$ cat config.mk
export PLATFORM = ihp-sg13g2
export DESIGN_NAME = gpio_reg_bank
export DESIGN_NICKNAME = d
export VERILOG_FILES = /design/src/rtl/gpio_reg_bank_pkg.sv /design/src/rtl/gpio_bus_sync.sv /design/src/rtl/gpio_reg_bank.sv
export SDC_FILE = /design/constraint.sdc
export NUM_CORES = 1
export LEC_CHECK = 0
export CORE_MARGIN = 22
export CORE_UTILIZATION = 60
export CTS_CLUSTER_SIZE = 7
export DETAILED_ROUTE_END_ITERATION = 7
export DONT_BUFFER_PORTS = 1
export PLACE_DENSITY = 0.91
export SETUP_SLACK_MARGIN = 0.02
export SYNTH_ARGS = -nofsm -noshare
export SYNTH_HDL_FRONTEND = slang
export SYNTH_SLANG_ARGS = --single-unit
export TNS_END_PERCENT = 10
$ cat constraint.sdc
create_clock -name clk -period 4.2 [get_ports clk]
set_clock_uncertainty 0.1 [all_clocks]
set_input_delay 0.21 -clock clk [delete_from_list [all_inputs] [get_ports clk]]
set_output_delay 0.21 -clock clk [all_outputs]
set_load 0.005 [all_outputs]
$ cat src/rtl/gpio_reg_bank_pkg.sv
// Shared GPIO bus field layout, register-bank addresses and state encoding.
// Latency: n/a (types and constants only). Backpressure: n/a.
// Consumed by the GPIO synchroniser and by every register bank on the bus.
package ising_config;

    localparam int gpio_addr_width = 16;
    localparam int gpio_data_width = 8;
    localparam int gpio_w_clk_bit  = gpio_addr_width + gpio_data_width;
    localparam int gpio_bus_width  = gpio_w_clk_bit + 1;

    localparam int          gpio_reg_num       = 8;
    localparam logic [15:0] gpio_reg_base_addr = 16'h0030;
    localparam logic [15:0] gpio_reg_ctrl_addr = gpio_reg_base_addr + 16'(gpio_reg_num);

    // Field view of the write bus: strobe on top, data above address.
    typedef struct packed {
        logic                       w_clk;
        logic [gpio_data_width-1:0] data;
        logic [gpio_addr_width-1:0] addr;
    } gpio_word_t;

    typedef enum logic {
        IDLE,
        ACCUM
    } bank_state_t;

endpackage

$ cat src/rtl/gpio_bus_sync.sv
// Synchronises the asynchronous GPIO write bus and detects rising edges of w_clk.
// Latency: wr_stb is high in the cycle after the SYNC_STAGES-1'th edge that sees w_clk=1.
// Backpressure: none; the host paces writes by holding w_clk high/low long enough.
module gpio_bus_sync
    import ising_config::*;
#(
    parameter int ADDR_WIDTH  = gpio_addr_width,
    parameter int DATA_WIDTH  = gpio_data_width,
    parameter int SYNC_STAGES = 2
) (
    input  logic                             clk,
    input  logic                             rst,
    input  logic [ADDR_WIDTH+DATA_WIDTH:0]   gpio_in,
    output logic                             wr_stb,
    output logic [ADDR_WIDTH-1:0]            wr_addr,
    output logic [DATA_WIDTH-1:0]            wr_data
);

    localparam int BUS_W = ADDR_WIDTH + DATA_WIDTH + 1;

    logic [BUS_W-1:0] sync_q [SYNC_STAGES];
    logic             w_clk_prev;

    // The whole word travels through the chain so address, data and strobe stay aligned.
    always_ff @(posedge clk or negedge rst) begin
        if (!rst) begin
            for (int i = 0; i < SYNC_STAGES; i++) begin
                sync_q[i] <= '0;
            end
            w_clk_prev <= 1'b0;
        end else begin
            sync_q[0] <= gpio_in;
            for (int i = 1; i < SYNC_STAGES; i++) begin
                sync_q[i] <= sync_q[i-1];
            end
            w_clk_prev <= sync_q[SYNC_STAGES-1][BUS_W-1];
        end
    end

    assign wr_stb  = sync_q[SYNC_STAGES-1][BUS_W-1] & ~w_clk_prev;
    assign wr_addr = sync_q[SYNC_STAGES-1][ADDR_WIDTH-1:0];
    assign wr_data = sync_q[SYNC_STAGES-1][ADDR_WIDTH +: DATA_WIDTH];

endmodule

$ cat src/rtl/gpio_reg_bank.sv
// Wide config register bank loaded byte-serially (MSB first) over the GPIO bus; optional readback via GPIO_REG_READBACK_EN.
// Latency: commit visible on reg_out/reg_update the cycle after edge SYNC_STAGES; rd_data one cycle after rd_addr.
// Backpressure: none; out-of-range addresses are ignored so other GPIO targets can interleave.
module gpio_reg_bank
    import ising_config::*;
#(
    parameter int                    NUM_REGS    = gpio_reg_num,
    parameter int                    REG_WIDTH   = 32,
    parameter int                    ADDR_WIDTH  = gpio_addr_width,
    parameter int                    DATA_WIDTH  = gpio_data_width,
    parameter logic [ADDR_WIDTH-1:0] BASE_ADDR   = ADDR_WIDTH'(gpio_reg_base_addr),
    parameter int                    SYNC_STAGES = 2
) (
    input  logic                              clk,
    input  logic                              rst,
    input  logic [ADDR_WIDTH+DATA_WIDTH:0]    gpio_in,
    output logic [NUM_REGS*REG_WIDTH-1:0]     reg_out,
    output logic [NUM_REGS-1:0]               reg_update,
    output logic                              proto_err
`ifdef GPIO_REG_READBACK_EN
    ,
    input  logic [ADDR_WIDTH-1:0]             rd_addr,
    output logic [REG_WIDTH-1:0]              rd_data
`endif
);

    localparam int BEATS = REG_WIDTH / DATA_WIDTH;
    localparam int CNT_W = $clog2(BEATS + 1);
    localparam int IDX_W = (NUM_REGS > 1) ? $clog2(NUM_REGS) : 1;

    localparam logic [ADDR_WIDTH:0]   END_ADDR  = {1'b0, BASE_ADDR} + (ADDR_WIDTH+1)'(NUM_REGS);
    localparam logic [ADDR_WIDTH-1:0] CTRL_ADDR = END_ADDR[ADDR_WIDTH-1:0];

    function automatic logic addr_hit(input logic [ADDR_WIDTH-1:0] a);
        return ({1'b0, a} >= {1'b0, BASE_ADDR}) && ({1'b0, a} < END_ADDR);
    endfunction

    function automatic logic [IDX_W-1:0] addr_idx(input logic [ADDR_WIDTH-1:0] a);
        logic [ADDR_WIDTH-1:0] off;
        off = a - BASE_ADDR;
        return off[IDX_W-1:0];
    endfunction

    logic                  wr_stb;
    logic [ADDR_WIDTH-1:0] wr_addr;
    logic [DATA_WIDTH-1:0] wr_data;

    gpio_bus_sync #(
        .ADDR_WIDTH  (ADDR_WIDTH),
        .DATA_WIDTH  (DATA_WIDTH),
        .SYNC_STAGES (SYNC_STAGES)
    ) u_sync (
        .clk     (clk),
        .rst     (rst),
        .gpio_in (gpio_in),
        .wr_stb  (wr_stb),
        .wr_addr (wr_addr),
        .wr_data (wr_data)
    );

    bank_state_t          state_q, state_d;
    logic [CNT_W-1:0]     cnt_q, cnt_d;
    logic [IDX_W-1:0]     idx_q, idx_d;
    logic [REG_WIDTH-1:0] stage_q, stage_d;
    logic                 err_q, err_d;
    logic                 commit;

    logic                 wr_hit;
    logic [IDX_W-1:0]     wr_idx;
    logic [REG_WIDTH-1:0] shifted;

    logic [REG_WIDTH-1:0] regs [NUM_REGS];

    assign wr_hit  = addr_hit(wr_addr);
    assign wr_idx  = addr_idx(wr_addr);
    // Staging is all-zero outside ACCUM, so the first byte shifts in cleanly.
    assign shifted = (stage_q << DATA_WIDTH) | REG_WIDTH'(wr_data);

    always_ff @(posedge clk or negedge rst) begin
        if (!rst) begin
            state_q <= IDLE;
            cnt_q   <= '0;
            idx_q   <= '0;
            stage_q <= '0;
            err_q   <= 1'b0;
        end else begin
            state_q <= state_d;
            cnt_q   <= cnt_d;
            idx_q   <= idx_d;
            stage_q <= stage_d;
            err_q   <= err_d;
        end
    end

    always_comb begin
        state_d = state_q;
        cnt_d   = cnt_q;
        idx_d   = idx_q;
        stage_d = stage_q;
        err_d   = err_q;
        commit  = 1'b0;
        if (wr_stb) begin
            if (wr_hit) begin
                if (state_q == ACCUM && wr_idx != idx_q) begin
                    // Target switched mid-word: drop the partial word, restart on the new one.
                    err_d   = 1'b1;
                    stage_d = REG_WIDTH'(wr_data);
                    cnt_d   = CNT_W'(1);
                    idx_d   = wr_idx;
                    state_d = ACCUM;
                end else if (cnt_q == CNT_W'(BEATS - 1)) begin
                    commit  = 1'b1;
                    stage_d = '0;
                    cnt_d   = '0;
                    state_d = IDLE;
                end else begin
                    stage_d = shifted;
                    cnt_d   = cnt_q + CNT_W'(1);
                    idx_d   = wr_idx;
                    state_d = ACCUM;
                end
            end else if (wr_addr == CTRL_ADDR && wr_data[0]) begin
                err_d   = 1'b0;
                stage_d = '0;
                cnt_d   = '0;
                state_d = IDLE;
            end
        end
    end

    // Committed registers only ever change by a whole word.
    always_ff @(posedge clk or negedge rst) begin
        if (!rst) begin
            reg_update <= '0;
            for (int i = 0; i < NUM_REGS; i++) begin
                regs[i] <= '0;
            end
        end else begin
            reg_update <= '0;
            if (commit) begin
                reg_update[wr_idx] <= 1'b1;
                regs[wr_idx]       <= shifted;
            end
        end
    end

    for (genvar g = 0; g < NUM_REGS; g++) begin : g_out
        assign reg_out[g*REG_WIDTH +: REG_WIDTH] = regs[g];
    end

    assign proto_err = err_q;

`ifdef GPIO_REG_READBACK_EN
    // Reads the pre-commit value when a commit lands on the same edge.
    always_ff @(posedge clk or negedge rst) begin
        if (!rst) begin
            rd_data <= '0;
        end else if (addr_hit(rd_addr)) begin
            rd_data <= regs[addr_idx(rd_addr)];
        end else begin
            rd_data <= '0;
        end
    end
`else
    // No readback path: committed contents are visible on reg_out only.
`endif

endmodule

### After elaboration in Yosys (flattened, before gate mapping)

Cells that the tools add are included.

* $add $sub $neg: 2
* magnitude comparators: 6
* equal/unequal tests: 5
* multiplexer cells: 26
* bitwise operators: 4
* reduce and logical (&&, ||, !) cells: 9

Operators with widths (number)
* 256-bit bitwise mux: 1
* 32-bit demux with 3-bit select: 1
* 24-bit 2-to-1 mux: 4
* 32-bit 2-to-1 mux: 1
* 32-bit by 8-bit bitwise OR with 32-bit output: 1
* 3-bit 2-to-1 mux: 6
* 16-bit by 6-bit equality test with 1-bit output (second input constant): 1
* 16-bit by 6-bit greater-or-equal comparator with 1-bit output (second input constant): 1
* 16-bit by 6-bit < comparator with 1-bit output (second input constant): 1
* 1-bit 2-to-1 mux: 11
* 8-bit 2-to-1 mux: 1
* 3-bit AND reduction: 2
* 1-bit logical AND: 5
* 4-bit greater-or-equal comparator (second input constant): 1
* 3-bit by 4-bit < comparator with 1-bit output (second input constant): 1
* 4-bit by 1-bit < comparator with 1-bit output (second input constant): 1
* 3-bit inverter with 4-bit output: 1
* 3-bit by 1-bit adder with 3-bit output (second input constant): 1
* 1-bit demux with 3-bit select: 1
* 3-bit by 2-bit equality test with 1-bit output (second input constant): 1
* 3-bit by 1-bit greater-or-equal comparator with 1-bit output (second input constant): 1
* 3-bit inequality test: 1
* 3-bit by 1-bit subtractor with 3-bit output (second input constant): 1
* 2-bit by 1-bit inequality test with 1-bit output (second input constant): 1
* other kinds (5): 5

* bits in registers: 347
* input port bits: 27
* output and inout port bits: 265
* logic and storage cells: 69

### Depth between registers and ports, before layout

* depth in word-level cells: 7
* mapped depth: 8
* mapped depth without buffers: 5

### Modules after synthesis

From an unflattened synthesis, not the netlist that was laid out.

* cells, all modules: 843
* area total of the unflattened synthesis: 24004.1 sq um

Modules (own cells, without submodules)
* gpio_reg_bank: instances 1, cells each 767, area each 21318.8 sq um, seq. area each 14500.7 sq um
* gpio_bus_sync: instances 1, cells each 76, area each 2685.3 sq um, seq. area each 2498.4 sq um

### Least setup slack after synthesis

Ideal clock, no wire load.

* path kind: reg2reg
* start: register u_sync.sync_q (netlist bit u_sync.wr_addr[1])
* end: register regs (netlist bit reg_out[0])
* setup time: 0.122 ns
* arrival time: 1.434 ns
* required time: 3.978 ns
* setup slack: 2.544 ns
* stages on the path, launching flop included: 9
* buffers on the path: 3
* period minus slack after synthesis: 1.656 ns
* cell sequence: dfrbpq_1 -> xnor2_1 -> nand3_1 -> a21o_1 -> buf_4 -> buf_2 -> nor4_2 -> buf_8 -> mux2_1

* word-level cells in the longest chain between the ends: 7
* elaborated cells on any way between the ends: 16
* those cells by class: add/sub: 1; order compare: 4; eq/ne: 1; mux: 6; bitwise: 1; reduce/logical: 3

RTL lines
* from (decl): line gpio_bus_sync.sv:21 `logic [BUS_W-1:0] sync_q [SYNC_STAGES];`
* from (signal, indexed assignment): line gpio_bus_sync.sv:34 `sync_q[i] <= sync_q[i-1];`
* 3-bit by 1-bit subtractor with 3-bit output: line gpio_reg_bank.sv:40 `off = a - BASE_ADDR;`
* 3-bit inverter with 4-bit output (implied by the code): line gpio_reg_bank.sv:142 `regs[wr_idx] <= shifted;`
* 4-bit greater-or-equal comparator (implied by the code) / 4-bit by 1-bit < comparator with 1-bit output (equally long branches): line gpio_reg_bank.sv:142
* 1-bit logical AND (implied by the code): line gpio_reg_bank.sv:142
* 32-bit 2-to-1 mux (implied by the code): line gpio_reg_bank.sv:142
* 32-bit demux with 3-bit select: line gpio_reg_bank.sv:142
* 256-bit bitwise mux: line gpio_reg_bank.sv:142
* to (signal, indexed assignment): line gpio_reg_bank.sv:142
* to (decl): line gpio_reg_bank.sv:72 `logic [REG_WIDTH-1:0] regs [NUM_REGS];`

Parallel ways exist; a longest one is shown, timed or not.
A chain may end at the register's enable or synchronous reset.

### Worst setup path after layout

* start: register u_sync.sync_q (netlist bit u_sync.wr_addr[12])
* end: register regs (netlist bit reg_out[207])

* word-level cells in the longest chain between the ends: 4
* elaborated cells on any way between the ends: 5
* those cells by class: order compare: 2; mux: 2; reduce/logical: 1

RTL lines
* 16-bit by 6-bit greater-or-equal comparator with 1-bit output / 16-bit by 6-bit < comparator with 1-bit output (equally long branches): line gpio_reg_bank.sv:35 `return ({1'b0, a} >= {1'b0, BASE_ADDR}) && ({1'b0, a} < END_ADDR);`
* 1-bit logical AND (*): line gpio_reg_bank.sv:35
* 1-bit 2-to-1 mux (*): line gpio_reg_bank.sv:103 `if (wr_hit) begin`
* 1-bit 2-to-1 mux (*): line gpio_reg_bank.sv:102 `if (wr_stb) begin`

Mark *: on every way between the ends. The rest lies on a longest branch, timed or not.

==> results.sh <==
export IMPL_status="finished, violations left"
export IMPL_violations="hold timing"
export IMPL_numCtsBuffers=59
export IMPL_antenna_found_initial=0
export IMPL_worst_slew_pin_transition_ps=717
export IMPL_clkSinkCount=347
export IMPL_io_buffers=0
export IMPL_final_core_util_pct=68.6
export IMPL_yosysTopAreaCellShare_pct=71.6
export IMPL_crit_path_end_kind="register"
export IMPL_syn_num_nets=845
export IMPL_post_drt_wl_per_cell_um=50.2
export IMPL_clk_latency_ps=330
export IMPL_min_path_type="in2async"
export IMPL_drtIter0Drc=350
export IMPL_place_congestion=0.582
export IMPL_p_per_area_mw_per_mm2=284
export IMPL_path_class="reg2reg"
export IMPL_vias_per_cell=7.30
export IMPL_cts_path_max_buffers=3
export IMPL_hold_violations=46
export IMPL_fp_dieW_um=243
export IMPL_cap_violations=0
export IMPL_finalWirelength_um=46000
export IMPL_reg2reg_depth=7
export IMPL_grt_pass1_wl_um=65000
export IMPL_pwr_share_seq_pct=59.1
export IMPL_syn_inst=818
export IMPL_p_clk_share_pct=40.5
export IMPL_internal_power_mw=6.60
export IMPL_start_util_pct=60.8
export IMPL_fmax_mhz=382
export IMPL_drc_errors=0
export IMPL_maxSlewViolCount=0
export IMPL_yosysWarningCount=1
export IMPL_coreArea_sq_mm=0.0391
export IMPL_die_area_sq_mm=0.0590
export IMPL_path_max_fanout=8
export IMPL_path_clk_slew_ps=30
export IMPL_netSwitchingFraction_pct=13.2
export IMPL_drv_fanout=0
export IMPL_dr_pass1_iters=4
export IMPL_grt_max_degree=346
export IMPL_cts_root_buf="buf_8"
export IMPL_nNetsFinal=939
export IMPL_die_height_um=243
export IMPL_peakVddDrop_mv=4.12
export IMPL_avgSynthCellArea_sq_um=29.0
export IMPL_max_slew_margin_pct=71.4
export IMPL_tapCellCount=0
export IMPL_synth_top_cell_by_area="dfrbpq_1"
export IMPL_cts_tree="built"
export IMPL_grt_usage_pct=10.0
export IMPL_grt_remaining_overflow=0
export IMPL_syn2layout_area_growth_pct=12.8
export IMPL_p_sw_mw=1.00
export IMPL_synth_most_common_cell="dfrbpq_1"
export IMPL_ys_seq_area_share_pct=71.6
export IMPL_fin_crit_sh_pct=62.3
export IMPL_pin_count=292
export IMPL_rsz0062_at_grt="no"
export IMPL_synthTopCellsByCount="dfrbpq_1, mux2_1, buf_1, nand2_1, o21ai_1"
export IMPL_synth_seq_cells=347
export IMPL_netlist_top_cells_area="dfrbpq_1, mux2_1, buf_1, nand2_1, buf_8"
export IMPL_tns_ps=0
export IMPL_num_vias=6691
export IMPL_synth_area_sq_mm=0.0237
export IMPL_htreeDepth=3
export IMPL_cellLeakagePower_nw=1020
export IMPL_ys_dominant_reg_cell="dfrbpq_1"
export IMPL_hold_slack_ps=-70.4
export IMPL_ant_nets=0
export IMPL_comb_power_share_pct=0.4
export IMPL_ys_types=26
export IMPL_diodes=0
export IMPL_fin_crit_ps=2620
export IMPL_crit_required_ps=4300
export IMPL_drive_gt1_share_pct=7.96
export IMPL_dp_hpwl_um=31700
export IMPL_critPathLaunchType="register"
export IMPL_rows=52
export IMPL_cp_arrival_ps=2710
export IMPL_setup_viol=0
export IMPL_grt_pass1_vias=7058
## metal layers
| layer | track usage, % | routed length (um) | vias to the layer above | part of all wire, % |
|---|---|---|---|---|
| Metal1 | - | - | 3297 | - |
| Metal4 | 0 | 379 | 4 | 0.82 |
| Metal2 | 25.2 | 24800 | 3300 | 54 |
| Metal5 | 0 | 3 | - | 0.0065 |
| Metal3 | 16.0 | 20900 | 90 | 45 |
## flip-flops by register name (all words and copies together), names as in the netlist
signal	cells
u_sync.w_clk_prev	1
u_sync.wr_addr	16
proto_err	1
reg_update	8
stage_q	24
reg_out	256
u_sync.wr_data	8
state_q	1
idx_q	3
u_sync.sync_q	26
cnt_q	3
## layout by cell type (no fill, tap or decap)
cell type        n
or4_1            6
nor4_1           8
buf_16          56
and3_1           2
nand4_1          2
nor2b_1          2
a21o_1           2
nor4_2           5
dfrbpq_1       347
inv_1           15
a21oi_1          3
buf_2            2
buf_8           10
xnor2_1          3
nor3_1           1
buf_1           75
nand3_1          3
or3_1            2
nor2_1           3
dlygate4sd3_1   29
nand2b_1         5
a22oi_1          2
o21ai_1         26
mux2_1         259
nand3b_1         1
or2_1            2
nand2_1         46
## timing repair
item | CTS | global route
hold endpoints to repair | 28 | 8
setup buffers | 0 | 0
hold buffers | 27 | 2
setup endpoints to repair | 0 | 0
gates resized for setup | 0 | 0
## power groups by stage
stage / Clock [mW] / Sequential (mW) / Combinational [mW]
3_3_place_gp: 0 / 4.52 / 0.0143
5_1_grt: 3.20 / 4.50 / 0.0355
3_5_place_dp: 0 / 4.53 / 0.0148
2_1_floorplan: 0 / 4.52 / 0.0124
4_1_cts: 3.08 / 4.49 / 0.0299
6_report: 3.08 / 4.49 / 0.0333
## worst max-delay path, stage by stage, from the launching register on
cell      delay, ps
dfrbpq_1        170
or4_1           250
nor4_2          220
nand3_1         350
nor4_2          660
buf_2           320
buf_2           220
mux2_1          210
## metrics by stage
stage	power, mW	cells	instance area (sq um)	hold WS (ps)	worst slack (ps)
final	7.60	917	26800	-70.4	1580
after global routing	7.73	917	26800	33.0	1400
after CTS	7.60	915	26800	50.1	1570
after detailed placement	4.54	822	23500	84.2	1590
after global placement	4.54	822	23500	83.9	1670
after floorplan	4.54	818	23700	83.6	2540
## area by class of cell
class / instances / area [sq um]
Sequential cell: 347 / 17000
Fill cell: 1414 / 12300
Multi-Input combinational cell: 383 / 5890
Clock buffer: 66 / 2780
Timing Repair Buffer: 106 / 1040
Inverter: 15 / 81.6
## cell families after synthesis
logic type      Yosys count  share of synthesized area (%)
compound gates           33                           1.31
xor+xnor                  3                          0.183
mux                     259                           19.8
buf+inv                  88                           3.56
flops                   347                           71.6
simple gates             88                           3.55
## path summary, 6_finish.rpt
kind | from | to | slack (ps)
min | rst | reg_out[103]$_DFFE_PN0P_ | -70
max | u_sync.wr_addr[12]$_DFF_PN0_ | reg_out[207]$_DFFE_PN0P_ | 1580
min in group clk | u_sync.sync_q[25]$_DFF_PN0_ | u_sync.wr_addr[0]$_DFF_PN0_ | 90
max in group asynchronous | rst | reg_out[36]$_DFFE_PN0P_ | 3500
max reg2reg | u_sync.wr_addr[12]$_DFF_PN0_ | reg_out[207]$_DFFE_PN0P_ | 1580
min reg2reg | u_sync.sync_q[25]$_DFF_PN0_ | u_sync.wr_addr[0]$_DFF_PN0_ | 90
(Power assumes the default switching activity.)
